Note: the PDK is modified. The flow below ran on ASAP7 with modified .lib files, in which the cells' delays, pin capacitances and power were randomly rescaled. The results are therefore not those of the original ASAP7. The other PDK files (.lef, .gds, wire RC) are unchanged.

## src/rtl/uart_bus_master.sv

```systemverilog
// UART-driven debug bus initiator: parses 'W'/'R' command frames from the RX byte stream,
// issues one bus word transfer and returns '+', read data, '?' or '!' on the TX stream.
module uart_bus_master #(
    parameter int DATA_WIDTH = 32,
    parameter int TIMEOUT    = 1024
) (
    input  logic                  i_clk,
    input  logic                  i_rst,
    input  logic [7:0]            i_rx_data,
    input  logic                  i_rx_valid,
    output logic                  o_rx_ready,
    output logic [7:0]            o_tx_data,
    output logic                  o_tx_valid,
    input  logic                  i_tx_ready,
    output logic [31:0]           o_addr,
    output logic [DATA_WIDTH-1:0] o_data,
    output logic                  o_wr_valid,
    input  logic                  i_wr_ready,
    output logic [2:0]            o_wr_width,
    input  logic [DATA_WIDTH-1:0] i_data,
    input  logic                  i_rd_valid,
    output logic                  o_rd_ready,
    output logic                  o_busy
);

    // state  | meaning
    // IDLE   | waiting for a command byte
    // ADDR   | collecting 4 address bytes, LSB first
    // DATA   | collecting 4 write-data bytes, LSB first
    // BUS_WR | write request on the bus, timeout running
    // BUS_RD | read request on the bus, timeout running
    // RESP   | shifting reply bytes out, LSB first
    typedef enum logic [2:0] {
        S_IDLE, S_ADDR, S_DATA, S_BUS_WR, S_BUS_RD, S_RESP
    } state_t;

    localparam int TW = $clog2(TIMEOUT + 1);

    state_t                  r_state, w_next;
    logic                    r_is_wr;
    logic [1:0]              r_byte_cnt;
    logic [TW-1:0]           r_to_cnt;
    logic [DATA_WIDTH-1:0]   r_resp;
    logic [2:0]              r_tx_cnt;
    logic [31:0]             r_addr;
    logic [DATA_WIDTH-1:0]   r_data;
    logic                    w_rx_fire, w_tx_fire, w_to_term, w_cmd_ok;

    assign o_rx_ready = !i_rst && (r_state == S_IDLE || r_state == S_ADDR || r_state == S_DATA);
    assign o_tx_valid = (r_state == S_RESP);
    assign o_tx_data  = r_resp[7:0];
    assign o_wr_valid = (r_state == S_BUS_WR);
    assign o_wr_width = o_wr_valid ? 3'd4 : 3'd0;
    assign o_rd_ready = (r_state == S_BUS_RD);
    assign o_busy     = (r_state != S_IDLE);
    assign o_addr     = r_addr;
    assign o_data     = r_data;

    assign w_rx_fire = i_rx_valid && o_rx_ready;
    assign w_tx_fire = o_tx_valid && i_tx_ready;
    assign w_to_term = (r_to_cnt == TW'(TIMEOUT - 1));
    assign w_cmd_ok  = (i_rx_data == 8'h57) || (i_rx_data == 8'h52);

    always_ff @(posedge i_clk) begin
        if (i_rst) r_state <= S_IDLE;
        else       r_state <= w_next;
    end

    always_comb begin
        w_next = r_state;
        case (r_state)
            S_IDLE:   if (w_rx_fire) w_next = w_cmd_ok ? S_ADDR : S_RESP;
            S_ADDR:   if (w_rx_fire && r_byte_cnt == 2'd3) w_next = r_is_wr ? S_DATA : S_BUS_RD;
            S_DATA:   if (w_rx_fire && r_byte_cnt == 2'd3) w_next = S_BUS_WR;
            S_BUS_WR: if (i_wr_ready || w_to_term) w_next = S_RESP;
            S_BUS_RD: if (i_rd_valid || w_to_term) w_next = S_RESP;
            S_RESP:   if (w_tx_fire && r_tx_cnt == 3'd1) w_next = S_IDLE;
            default:  w_next = S_IDLE;
        endcase
    end

    always_ff @(posedge i_clk) begin
        if (i_rst) begin
            r_is_wr    <= 1'b0;
            r_byte_cnt <= '0;
            r_to_cnt   <= '0;
            r_resp     <= '0;
            r_tx_cnt   <= '0;
            r_addr     <= '0;
            r_data     <= '0;
        end else begin
            if (r_state != w_next && (w_next == S_ADDR || w_next == S_DATA))
                r_byte_cnt <= '0;
            else if (w_rx_fire && (r_state == S_ADDR || r_state == S_DATA))
                r_byte_cnt <= r_byte_cnt + 2'd1;

            // saturating so a stuck bus can never wrap the counter back into range
            if (r_state != w_next && (w_next == S_BUS_WR || w_next == S_BUS_RD))
                r_to_cnt <= '0;
            else if ((r_state == S_BUS_WR || r_state == S_BUS_RD) && r_to_cnt != TW'(TIMEOUT))
                r_to_cnt <= r_to_cnt + TW'(1);

            case (r_state)
                S_IDLE: if (w_rx_fire) begin
                    r_is_wr <= (i_rx_data == 8'h57);
                    if (!w_cmd_ok) begin
                        r_resp   <= DATA_WIDTH'(8'h3F);
                        r_tx_cnt <= 3'd1;
                    end
                end
                S_ADDR: if (w_rx_fire) r_addr[{r_byte_cnt, 3'b000} +: 8] <= i_rx_data;
                S_DATA: if (w_rx_fire) r_data[{r_byte_cnt, 3'b000} +: 8] <= i_rx_data;
                S_BUS_WR: begin
                    if (i_wr_ready) begin
                        r_resp   <= DATA_WIDTH'(8'h2B);
                        r_tx_cnt <= 3'd1;
                    end else if (w_to_term) begin
                        r_resp   <= DATA_WIDTH'(8'h21);
                        r_tx_cnt <= 3'd1;
                    end
                end
                S_BUS_RD: begin
                    if (i_rd_valid) begin
                        r_resp   <= i_data;
                        r_tx_cnt <= 3'd4;
                    end else if (w_to_term) begin
                        r_resp   <= DATA_WIDTH'(8'h21);
                        r_tx_cnt <= 3'd1;
                    end
                end
                S_RESP: if (w_tx_fire) begin
                    r_resp   <= r_resp >> 8;
                    r_tx_cnt <= r_tx_cnt - 3'd1;
                end
                default: ;
            endcase
        end
    end

endmodule

```

## config.mk

```make
export PLATFORM = asap7
export DESIGN_NAME = uart_bus_master
export DESIGN_NICKNAME = d
export VERILOG_FILES = /design/src/rtl/uart_bus_master.sv
export SDC_FILE = /design/constraint.sdc
export NUM_CORES = 1
export LEC_CHECK = 0
export BUFFER_PORTS_ARGS = -buffer_cell BUFx2_ASAP7_75t_R
export CORE_AREA = 2.5 2.5 14.7 14.9
export CORNER = TC
export DETAILED_ROUTE_END_ITERATION = 10
export DIE_AREA = 0 0 17.2 17.4
export PLACE_DENSITY = 0.77
export SLEW_MARGIN = 40
export SYNTH_ARGS = -nofsm -noshare
export SYNTH_HDL_FRONTEND = slang
export SYNTH_SLANG_ARGS = --single-unit
export TC_NLDM_LIB_FILES = /design/modified/asap7sc7p5t_AO_RVT_TT_nldm_211120.lib /design/modified/asap7sc7p5t_INVBUF_RVT_TT_nldm_220122.lib /design/modified/asap7sc7p5t_OA_RVT_TT_nldm_211120.lib /design/modified/asap7sc7p5t_SIMPLE_RVT_TT_nldm_211120.lib /design/modified/asap7sc7p5t_SEQ_RVT_TT_nldm_220123.lib
```

## constraint.sdc

```tcl
# times in ps, capacitances in fF
create_clock -name i_clk -period 790 [get_ports i_clk]
set_input_delay 79 -clock i_clk [delete_from_list [all_inputs] [get_ports i_clk]]
set_output_delay 79 -clock i_clk [all_outputs]
set_load 5 [all_outputs]
```

## asap7_excerpts/config.mk

```make
# Excerpt of asap7/config.mk
# A value set with ?= is a default, which the design's own settings replace.
export DONT_USE_CELLS          = *x1p*_ASAP7* *xp*_ASAP7*
export DONT_USE_CELLS          += SDF* ICG*
export MIN_ROUTING_LAYER       ?= M2
export MIN_CLK_ROUTING_LAYER   ?= M4
export MAX_ROUTING_LAYER       ?= M7
```

## asap7_excerpts/tech.lef

```lef
# Excerpt of asap7/lef/asap7_tech_1x_201209.lef
LAYER M1
  TYPE ROUTING ;
  DIRECTION VERTICAL ;
  PITCH 0.036 ;
  WIDTH 0.018 ;
END M1
LAYER M2
  TYPE ROUTING ;
  DIRECTION HORIZONTAL ;
  WIDTH 0.018 ;
  PITCH 0.045 0.036 ;
END M2
LAYER M3
  TYPE ROUTING ;
  DIRECTION VERTICAL ;
  PITCH 0.036 ;
  WIDTH 0.018 ;
END M3
LAYER M4
  TYPE ROUTING ;
  DIRECTION HORIZONTAL ;
  PITCH 0.048 ;
  WIDTH 0.024 ;
END M4
LAYER M5
  TYPE ROUTING ;
  DIRECTION VERTICAL ;
  PITCH 0.048 ;
  WIDTH 0.024 ;
END M5
LAYER M6
  TYPE ROUTING ;
  DIRECTION HORIZONTAL ;
  PITCH 0.064 ;
  WIDTH 0.032 ;
END M6
LAYER M7
  TYPE ROUTING ;
  DIRECTION VERTICAL ;
  PITCH 0.064 ;
  WIDTH 0.032 ;
  TYPE ROUTING ;
  DIRECTION VERTICAL ;
END M7
# Excerpt of asap7/lef/asap7sc7p5t_28_R_1x_220121a.lef
SITE asap7sc7p5t
  CLASS CORE ;
  SIZE 0.054 BY 0.270 ;
END asap7sc7p5t
```

## asap7_excerpts/setRC.tcl

```tcl
# Excerpt of asap7/setRC.tcl
# kohm/um and fF/um, for estimates until the routed wires are extracted.
set_layer_rc -layer M2 -resistance 4.62311E-02 -capacitance 1.84542E-01
set_layer_rc -layer M3 -resistance 3.63251E-02 -capacitance 1.53955E-01
set_layer_rc -layer M4 -resistance 2.03083E-02 -capacitance 1.89434E-01
set_layer_rc -layer M5 -resistance 1.93005E-02 -capacitance 1.71593E-01
set_layer_rc -layer M6 -resistance 1.18619E-02 -capacitance 1.76146E-01
set_layer_rc -layer M7 -resistance 1.25311E-02 -capacitance 1.47030E-01
set_wire_rc -signal -resistance 3.23151E-02 -capacitance 1.73323E-01
set_wire_rc -clock -resistance 5.13971E-02 -capacitance 1.44549E-01
```

## asap7_excerpts/modified/cells.lib

```liberty
/* modified .lib (not the original values) */
/* An excerpt, not the whole library; the values are the modified ones that the flow read. Cells:
   for some kinds of gate, the type with the most instances after synthesis. Some cells of the worst
   setup path after synthesis are included. Some of that path's arcs have their delay table, with
   only the index points near the path's slews and loads. Of an arc's conditions, only those that
   set its delay on the path are kept. Further tables are examples, with their first few index
   points only. All files have the units and conditions of the first. Everything else is left out.
   */
/* /design/modified/asap7sc7p5t_AO_RVT_TT_nldm_211120.lib (modified) */
library (asap7sc7p5t_AO_RVT_TT_nldm_211120) {
  delay_model : table_lookup;
  capacitive_load_unit (1,ff);
  leakage_power_unit : "1pW";
  time_unit : "1ps";
  voltage_unit : "1V";
  nom_voltage : 0.7;
  lu_table_template (delay_template_7x7_x1) {
    variable_1 : input_net_transition;
    variable_2 : total_output_net_capacitance;
  }
  cell (AO21x1_ASAP7_75t_R) {
    area : 0.08748;
    leakage_power () {
      value : 189.279;
    }
    pin (Y) {
      direction : output;
      function : "(A1 * A2) + (B)";
    }
    pin (A1) {
      direction : input;
      capacitance : 0.67835;
    }
    pin (A2) {
      direction : input;
      capacitance : 0.695424;
    }
    pin (B) {
      direction : input;
      capacitance : 0.696299;
    }
  }
  cell (AO221x1_ASAP7_75t_R) {
    area : 0.1458;
    pin (Y) {
      direction : output;
      function : "(A1 * A2) + (B1 * B2) + (C)";
      timing () {
        related_pin : "B1";
        timing_sense : positive_unate;
        timing_type : combinational;
        when : "(A1 * !A2 * B2 * !C)";
        cell_fall (delay_template_7x7_x1) {
          index_1 ("5, 10");
          index_2 ("0.72, 1.44, 2.88");
          values ( \
            "23.1215, 26.2115, 31.303", \
            "24.1995, 27.2795, 32.3781" \
          );
        }
      }
    }
    pin (A1) {
      direction : input;
      capacitance : 0.57573;
    }
    pin (A2) {
      direction : input;
      capacitance : 0.533879;
    }
    pin (B1) {
      direction : input;
      capacitance : 0.63176;
    }
    pin (B2) {
      direction : input;
      capacitance : 0.591644;
    }
    pin (C) {
      direction : input;
      capacitance : 0.587623;
    }
  }
}
/* /design/modified/asap7sc7p5t_INVBUF_RVT_TT_nldm_220122.lib (modified) */
library (asap7sc7p5t_INVBUF_RVT_TT_nldm_211120) {
  lu_table_template (delay_template_7x7_x1) {
    variable_1 : input_net_transition;
    variable_2 : total_output_net_capacitance;
  }
  cell (BUFx2_ASAP7_75t_R) {
    area : 0.0729;
    leakage_power () {
      value : 120.055;
    }
    pin (Y) {
      direction : output;
      function : "A";
    }
    pin (A) {
      direction : input;
      capacitance : 0.571679;
    }
  }
  cell (BUFx3_ASAP7_75t_R) {
    area : 0.08748;
    pin (Y) {
      direction : output;
      function : "A";
      timing () {
        related_pin : "A";
        timing_sense : positive_unate;
        timing_type : combinational;
        cell_fall (delay_template_7x7_x1) {
          index_1 ("5, 10, 20");
          index_2 ("2.88, 5.76, 11.52");
          values ( \
            "10.3767, 12.444, 16.1015", \
            "11.3115, 13.378, 17.0479", \
            "13.33, 15.385, 18.9619" \
          );
        }
      }
    }
    pin (A) {
      direction : input;
      capacitance : 0.673661;
    }
  }
  cell (BUFx6f_ASAP7_75t_R) {
    area : 0.1458;
    pin (Y) {
      direction : output;
      function : "A";
      timing () {
        related_pin : "A";
        timing_sense : positive_unate;
        timing_type : combinational;
        cell_fall (delay_template_7x7_x1) {
          index_1 ("5, 10");
          index_2 ("5.76, 11.52");
          values ( \
            "9.95736, 12.0253", \
            "10.9649, 13.037" \
          );
        }
      }
    }
    pin (A) {
      direction : input;
      capacitance : 1.28707;
    }
  }
  cell (INVx1_ASAP7_75t_R) {
    area : 0.04374;
    leakage_power () {
      value : 57.8094;
    }
    pin (Y) {
      direction : output;
      function : "!A";
      timing () {
        related_pin : "A";
        timing_sense : negative_unate;
        timing_type : combinational;
        cell_rise (delay_template_7x7_x1) {
          index_1 ("5, 10, 20");
          index_2 ("0.72, 1.44, 2.88");
          values ( \
            "6.76901, 9.64443, 15.264", \
            "8.52537, 11.3836, 16.9666", \
            "11.3613, 14.9632, 20.7413" \
          );
        }
      }
    }
    pin (A) {
      direction : input;
      capacitance : 0.539337;
    }
  }
}
/* /design/modified/asap7sc7p5t_OA_RVT_TT_nldm_211120.lib (modified) */
library (asap7sc7p5t_OA_RVT_TT_nldm_211120) {
  lu_table_template (delay_template_7x7_x1) {
    variable_1 : input_net_transition;
    variable_2 : total_output_net_capacitance;
  }
  power_lut_template (power_template_7x7_x1) {
    variable_1 : input_transition_time;
    variable_2 : total_output_net_capacitance;
  }
  cell (OA211x2_ASAP7_75t_R) {
    area : 0.11664;
    leakage_power () {
      value : 234.5;
    }
    pin (Y) {
      direction : output;
      function : "(A1 * B * C) + (A2 * B * C)";
      timing () {
        related_pin : "A2";
        timing_sense : positive_unate;
        timing_type : combinational;
        cell_fall (delay_template_7x7_x1) {
          index_1 ("5, 10");
          index_2 ("1.44, 2.88, 5.76");
          values ( \
            "30.9266, 34.8176, 41.0484", \
            "32.2293, 36.1087, 42.3269" \
          );
        }
      }
      timing () {
        related_pin : "C";
        timing_sense : positive_unate;
        timing_type : combinational;
        when : "(A1 * A2 * B)";
        cell_fall (delay_template_7x7_x1) {
          index_1 ("5, 10, 20");
          index_2 ("1.44, 2.88");
          values ( \
            "36.2657, 40.2395", \
            "37.8749, 41.8719", \
            "41.2619, 45.2545" \
          );
        }
      }
      internal_power () {
        related_pin : "C";
        when : "(!A1 * A2 * B)";
        rise_power (power_template_7x7_x1) {
          index_1 ("5, 10");
          index_2 ("1.44, 2.88, 5.76");
          values ( \
            "0.09305, 0.0961064, 0.100012", \
            "0.0920754, 0.0952007, 0.099374" \
          );
        }
      }
    }
    pin (A1) {
      direction : input;
      capacitance : 0.507616;
    }
    pin (A2) {
      direction : input;
      capacitance : 0.537584;
    }
    pin (B) {
      direction : input;
      capacitance : 0.409564;
    }
    pin (C) {
      direction : input;
      capacitance : 0.420632;
    }
  }
}
/* /design/modified/asap7sc7p5t_SIMPLE_RVT_TT_nldm_211120.lib (modified) */
library (asap7sc7p5t_SIMPLE_RVT_TT_nldm_211120) {
  lu_table_template (delay_template_7x7_x1) {
    variable_1 : input_net_transition;
    variable_2 : total_output_net_capacitance;
  }
  power_lut_template (power_template_7x7_x1) {
    variable_1 : input_transition_time;
    variable_2 : total_output_net_capacitance;
  }
  cell (AND2x2_ASAP7_75t_R) {
    area : 0.08748;
    leakage_power () {
      value : 187.233;
    }
    pin (Y) {
      direction : output;
      function : "(A * B)";
      timing () {
        related_pin : "A";
        timing_sense : positive_unate;
        timing_type : combinational;
        cell_rise (delay_template_7x7_x1) {
          index_1 ("5, 10");
          index_2 ("1.44, 2.88");
          values ( \
            "18.4443, 21.8454", \
            "19.594, 22.9849" \
          );
        }
      }
    }
    pin (A) {
      direction : input;
      capacitance : 0.589658;
    }
    pin (B) {
      direction : input;
      capacitance : 0.642113;
    }
  }
  cell (NAND2x1_ASAP7_75t_R) {
    area : 0.08748;
    leakage_power () {
      value : 73.9008;
    }
    pin (Y) {
      direction : output;
      function : "(!A) + (!B)";
      timing () {
        related_pin : "A";
        timing_sense : negative_unate;
        timing_type : combinational;
        cell_rise (delay_template_7x7_x1) {
          index_1 ("5, 10");
          index_2 ("0.72, 1.44");
          values ( \
            "8.82053, 11.3401", \
            "10.2786, 12.8809" \
          );
        }
      }
      internal_power () {
        related_pin : "B";
        rise_power (power_template_7x7_x1) {
          index_1 ("5, 10, 20");
          index_2 ("0.72, 1.44");
          values ( \
            "0.124093, 0.129029", \
            "0.119211, 0.123078", \
            "0.114381, 0.117324" \
          );
        }
      }
    }
    pin (A) {
      direction : input;
      capacitance : 0.81195;
    }
    pin (B) {
      direction : input;
      capacitance : 0.812071;
    }
  }
  cell (NOR2x1_ASAP7_75t_R) {
    area : 0.08748;
    leakage_power () {
      value : 83.7041;
    }
    pin (Y) {
      direction : output;
      function : "(!A * !B)";
      timing () {
        related_pin : "A";
        timing_sense : negative_unate;
        timing_type : combinational;
        cell_rise (delay_template_7x7_x1) {
          index_1 ("5, 10, 20");
          index_2 ("0.72, 1.44");
          values ( \
            "7.97669, 10.388", \
            "9.26898, 11.6994", \
            "11.3208, 14.0251" \
          );
        }
      }
    }
    pin (A) {
      direction : input;
      capacitance : 1.26171;
    }
    pin (B) {
      direction : input;
      capacitance : 1.28165;
    }
  }
  cell (OR2x2_ASAP7_75t_R) {
    area : 0.08748;
    leakage_power () {
      value : 177.219;
    }
    pin (Y) {
      direction : output;
      function : "(A) + (B)";
      timing () {
        related_pin : "B";
        timing_sense : positive_unate;
        timing_type : combinational;
        cell_fall (delay_template_7x7_x1) {
          index_1 ("5, 10, 20, 40");
          index_2 ("1.44, 2.88");
          values ( \
            "19.5566, 22.5149", \
            "20.7249, 23.6694", \
            "23.4967, 26.4416", \
            "28.6088, 31.598" \
          );
        }
      }
    }
    pin (A) {
      direction : input;
      capacitance : 0.481381;
    }
    pin (B) {
      direction : input;
      capacitance : 0.494726;
    }
  }
  cell (OR5x1_ASAP7_75t_R) {
    area : 0.11664;
    pin (Y) {
      direction : output;
      function : "(A) + (B) + (C) + (D) + (E)";
      timing () {
        related_pin : "D";
        timing_sense : positive_unate;
        timing_type : combinational;
        cell_fall (delay_template_7x7_x1) {
          index_1 ("10, 20");
          index_2 ("0.72, 1.44");
          values ( \
            "39.4103, 43.3179", \
            "41.1482, 45.0404" \
          );
        }
      }
    }
    pin (A) {
      direction : input;
      capacitance : 0.490828;
    }
    pin (B) {
      direction : input;
      capacitance : 0.446184;
    }
    pin (C) {
      direction : input;
      capacitance : 0.444606;
    }
    pin (D) {
      direction : input;
      capacitance : 0.445204;
    }
    pin (E) {
      direction : input;
      capacitance : 0.480647;
    }
  }
  cell (TIELOx1_ASAP7_75t_R) {
    area : 0.04374;
    leakage_power () {
      value : 2.74828;
    }
    pin (L) {
      direction : output;
      function : "0";
    }
  }
  cell (XOR2x2_ASAP7_75t_R) {
    area : 0.16038;
    leakage_power () {
      value : 201.008;
    }
    pin (Y) {
      direction : output;
      function : "(A * !B) + (!A * B)";
      timing () {
        related_pin : "A";
        timing_sense : positive_unate;
        timing_type : combinational;
        when : "!B";
        cell_rise (delay_template_7x7_x1) {
          index_1 ("5, 10");
          index_2 ("1.44, 2.88, 5.76");
          values ( \
            "14.5583, 17.0273, 21.2588", \
            "15.3207, 17.788, 22.0195" \
          );
        }
      }
    }
    pin (A) {
      direction : input;
      capacitance : 1.13263;
    }
    pin (B) {
      direction : input;
      capacitance : 1.1956;
    }
  }
}
/* /design/modified/asap7sc7p5t_SEQ_RVT_TT_nldm_220123.lib (modified) */
library (asap7sc7p5t_SEQ_RVT_TT_nldm_220123) {
  lu_table_template (delay_template_7x7) {
    variable_1 : input_net_transition;
    variable_2 : total_output_net_capacitance;
  }
  power_lut_template (passive_power_template_7x1) {
    variable_1 : input_transition_time;
  }
  cell (DFFHQNx1_ASAP7_75t_R) {
    area : 0.2916;
    leakage_power () {
      value : 188.384;
    }
    pin (QN) {
      direction : output;
      function : "IQN";
      timing () {
        related_pin : "CLK";
        timing_sense : non_unate;
        timing_type : rising_edge;
        cell_rise (delay_template_7x7) {
          index_1 ("5, 10");
          index_2 ("0.72, 1.44");
          values ( \
            "36.5708, 40.3716", \
            "37.9168, 41.722" \
          );
        }
      }
    }
    pin (CLK) {
      direction : input;
      capacitance : 0.469989;
      internal_power () {
        when : "(!D * !QN)";
        fall_power (passive_power_template_7x1) {
          index_1 ("5, 10");
          values ( \
            "0.298395, 0.296611" \
          );
        }
      }
    }
    pin (D) {
      direction : input;
      capacitance : 0.553234;
    }
    ff (IQN,IQNN) {
      clocked_on : "CLK";
      next_state : "!D";
    }
  }
}
```

# results with the modified .lib
The excerpt's cells in the synthesized netlist
Instances and area: INVx1 (count 117, total area 5.118 sq um); DFFHQNx1 (count 116, total area 33.826 sq um); NAND2x1 (count 83, total area 7.261 sq um); OA211x2 (count 72, total area 8.398 sq um); BUFx2 (count 48, total area 3.499 sq um); NOR2x1 (count 28, total area 2.449 sq um); AND2x2 (count 17, total area 1.487 sq um); AO21x1 (count 14, total area 1.225 sq um); OR2x2 (count 10, total area 0.875 sq um); XOR2x2 (count 6, total area 0.962 sq um); BUFx3 (count 6, total area 0.525 sq um); OR5x1 (count 4, total area 0.467 sq um); AO221x1 (count 3, total area 0.437 sq um); BUFx6f (count 2, total area 0.292 sq um); TIELOx1 (count 1, total area 0.044 sq um); other types (22) (count 107, total area 13.414 sq um); total (count 634, total area 80.277 sq um).

Slew, load and delay along the worst setup path after synthesis
Ideal clock, no wire load.

Path kind: input -> register. Arrival at the input port: 79.0 ps.

Arc by arc: BUFx3 (timing arc A -> Y, transitions fall -> fall, slew at the input 0.0 ps, output load 8.51 fF, cell delay 13.2 ps); OR5x1 (timing arc D -> Y, transitions fall -> fall, slew at the input 12.9 ps, output load 0.67 fF, cell delay 39.7 ps); BUFx3 (timing arc A -> Y, transitions fall -> fall, slew at the input 13.6 ps, output load 5.74 fF, cell delay 14.1 ps); OR2x2 (timing arc B -> Y, transitions fall -> fall, slew at the input 9.6 ps, output load 1.29 fF, cell delay 20.3 ps); BUFx6f (timing arc A -> Y, transitions fall -> fall, slew at the input 9.2 ps, output load 7.51 fF, cell delay 11.4 ps); OA211x2 (timing arc A2 -> Y, transitions fall -> fall, slew at the input 7.3 ps, output load 2.58 fF, cell delay 34.6 ps); OR2x2 (timing arc B -> Y, transitions fall -> fall, slew at the input 19.1 ps, output load 0.63 fF, cell delay 21.6 ps); AO221x1 (timing arc B1 -> Y, transitions fall -> fall, slew at the input 7.3 ps, output load 1.07 fF, cell delay 25.1 ps); OA211x2 (timing arc C -> Y, transitions fall -> fall, slew at the input 12.6 ps, output load 0.55 fF, cell delay 36.3 ps).

Arrival time: 295.4 ps. Required time: 784.8 ps. Path slack: 489.4 ps.

# results with the modified .lib
==> flow_metrics.env <==
export IMPL_drc=0
export IMPL_post_route_util=0.627
export IMPL_synth_top_area_frac=0.421
export IMPL_synth_seq_cells=116
export IMPL_power_density_nw_per_um2=3380
export IMPL_routedWlPerCell_um=2.19
export IMPL_rows=45
export IMPL_rsz0062_at_grt="no"
export IMPL_ir_drop_v=0.00125
export IMPL_leakagePower_nw=94.1
export IMPL_area_delta_synth_final_pct=15.4
export IMPL_drtAntennaViolNets=0
export IMPL_status="completed"
export IMPL_die_area_um2=299
export IMPL_h_tree_depth=4
export IMPL_clock_sinks=116
export IMPL_first_pass_iters=4
export IMPL_cp_start_kind="register"
export IMPL_die_h_um=17.4
export IMPL_netlist_area_um2=80.3
export IMPL_diodes=0
export IMPL_synth_comb_area_leader="compound AO/OA/AOI/OAI gates"
export IMPL_drt_iter0_markers=189
export IMPL_crit_fanout=29
export IMPL_synth_simple_gate_area_frac=0.202
export IMPL_setup_tns_final_ps=0
export IMPL_crit_type="reg -> reg"
export IMPL_cts_tree="built"
export IMPL_yosysUniqueCellTypes=37
export IMPL_grt_max_degree=95
export IMPL_final_setup_viol_count=0
export IMPL_clk_pin_slew_ps=7
export IMPL_place_gp_congestion=0.545
export IMPL_fmax_mhz=2680
export IMPL_period_needed_ps=373
export IMPL_slew_violations=0
export IMPL_clockBufferDepth=2
export IMPL_cts_resized=0
export IMPL_initial_core_util=0.544
export IMPL_synth_avg_cell_area_um2=0.127
export IMPL_finalCritPeriodShare=0.472
export IMPL_slew_headroom=0.461
export IMPL_netlist_top_cells_area="DFFHQNx1, OA211x2, NAND2x1, INVx1, BUFx2"
export IMPL_nets=770
export IMPL_arrival_ps=403
export IMPL_cts_made_buffers=17
export IMPL_overflow=0
export IMPL_worstPathRequired_ps=820
export IMPL_hpwl_um=1320
export IMPL_synthXorXnorAreaFrac=0.0202
export IMPL_grt_pass1_wl_um=2780
export IMPL_synth_seq_area_share=0.421
export IMPL_drive_gt1_frac=0.415
export IMPL_synth_top_cell_by_area="DFFHQNx1"
export IMPL_num_vias=5851
export IMPL_grt_usage=0.0721
export IMPL_finalClockSkew_ps=3.55
export IMPL_hold_class="reg -> reg"
export IMPL_via_per_inst=7.09
export IMPL_routed_wl_um=1810
export IMPL_yosysWarningCount=1
export IMPL_die_x_um=17.2
export IMPL_cts_setup_buffers=0
export IMPL_pin_count=126
export IMPL_fillers=771
export IMPL_maxCapViolations=0
export IMPL_insertion_delay_ps=44
export IMPL_cp_end_kind="register"
export IMPL_async_flop_share=0
export IMPL_max_slew_worst_pin_slew_ps=172
export IMPL_synth_compound_area_frac=0.232
export IMPL_cts_hold_buf=0
export IMPL_synth_cells=634
export IMPL_synthAdderAreaFrac=0
export IMPL_clock_root_buffer="BUFx4"
export IMPL_port_buffers=123
export IMPL_fp_coreArea_um2=148
export IMPL_grt_pass1_vias=5400
export IMPL_hold_violations=0
export IMPL_synthFlopType="DFFHQNx1"
worst paths after layout:
check                              start                  endpoint  slack, ps  depth (start not counted)
setup / recovery   r_state[0]$_SDFF_PP0_  r_tx_cnt[1]$_SDFFE_PP0P_        417                          8
hold / removal    r_resp[0]$_SDFFE_PP0P_    r_resp[0]$_SDFFE_PP0P_         49                          1
setup reg to reg   r_state[0]$_SDFF_PP0_  r_tx_cnt[1]$_SDFFE_PP0P_        417                          8
hold reg to reg   r_resp[0]$_SDFFE_PP0P_    r_resp[0]$_SDFFE_PP0P_         49                          1
cell usage after synthesis (4+ instances only):
library cell  count
INVx1           117
DFFHQNx1        116
NAND2x1          83
OA211x2          72
BUFx2            48
NOR2x1           28
OA222x2          20
AND2x2           17
AO21x1           14
AND3x1           13
OA21x2           13
OAI21x1          10
OR2x2            10
OR3x1            10
OAI22x1           9
AND4x1            7
BUFx3             6
XOR2x2            6
OR5x1             4
per-stage QoR:
| stage | hold WS, ps | cells | setup WS [ps] | total power [mW] | cell area, um2 |
|---|---|---|---|---|---|
| 3_5_place_dp | 48.3 | 795 | 391 | 0.143 | 87.9 |
| 4_1_cts | 49.4 | 825 | 425 | 0.315 | 92.6 |
| 5_1_grt | 51.7 | 825 | 408 | 0.323 | 92.6 |
| 3_3_place_gp | 49.0 | 792 | 397 | 0.142 | 87.4 |
| 2_1_floorplan | 46.0 | 635 | 489 | 0.135 | 80.3 |
| 6_report | 49.1 | 825 | 417 | 0.313 | 92.6 |
where the power goes:
| part | internal, mW | switching [mW] | total, mW | leakage (nW) |
|---|---|---|---|---|
| sequential | 0.0955 | 0.00407 | 0.0996 | 20.9 |
| clock | 0.103 | 0.0683 | 0.171 | 6.03 |
| combinational | 0.0132 | 0.0289 | 0.0422 | 67.2 |
per-layer routing:
layer	up-vias	wire length, um	track usage	share of wire
M7	-	0	0	0
M6	0	0	0	0
M5	0	95	0.0306	0.053
M4	83	268	0.0471	0.15
M3	432	823	0.133	0.46
M2	3058	621	0.143	0.34
M1	2278	-	-	-
sequential cells by signal, summed over array words and instances (netlist names):
register	flops
r_tx_cnt	3
o_data	32
r_to_cnt	11
r_byte_cnt	2
r_is_wr	1
r_resp	32
r_state	3
o_addr	32
worst max-delay path, cell delays in order, from the launching register on:
cell and delay [ps]:
DFFHQNx1 72, NOR2x1 36, NAND2x2 27, INVx2 23
AO21x1 29, OA211x2 82, OA21x2 40, OAI22x1 13
AND2x2 25
area by class of cell:
type,instances,area (um2),area share
clock inverter,8,0.481,0.00519
timing repair buffer,127,9.49,0.102
clock buffer,22,4.27,0.0461
multi-input combinational,339,36.4,0.393
tie,2,0.0875,0.000944
sequential,116,33.8,0.365
tap,90,2.62,0.0283
inverter,121,5.42,0.0586
cells by family (layout without fill, tap and decap cells):
group | Yosys count | after routing
simple gates | 180 | 180
buf+inv | 178 | 278
compound gates | 149 | 149
flops | 116 | 116
xor+xnor | 10 | 10
other cells | 1 | 2
cells in the final DEF (no fill, tap or decap), types with 13 or more instances in the layout:
cell type	netlist	layout
BUFx2	48	123
INVx1	117	121
DFFHQNx1	116	116
NAND2x1	83	83
OA211x2	72	72
NOR2x1	28	28
OA222x2	20	20
AND2x2	17	17
BUFx10	0	17
AO21x1	14	14
AND3x1	13	13
OA21x2	13	13
(Power assumes the default switching activity.)
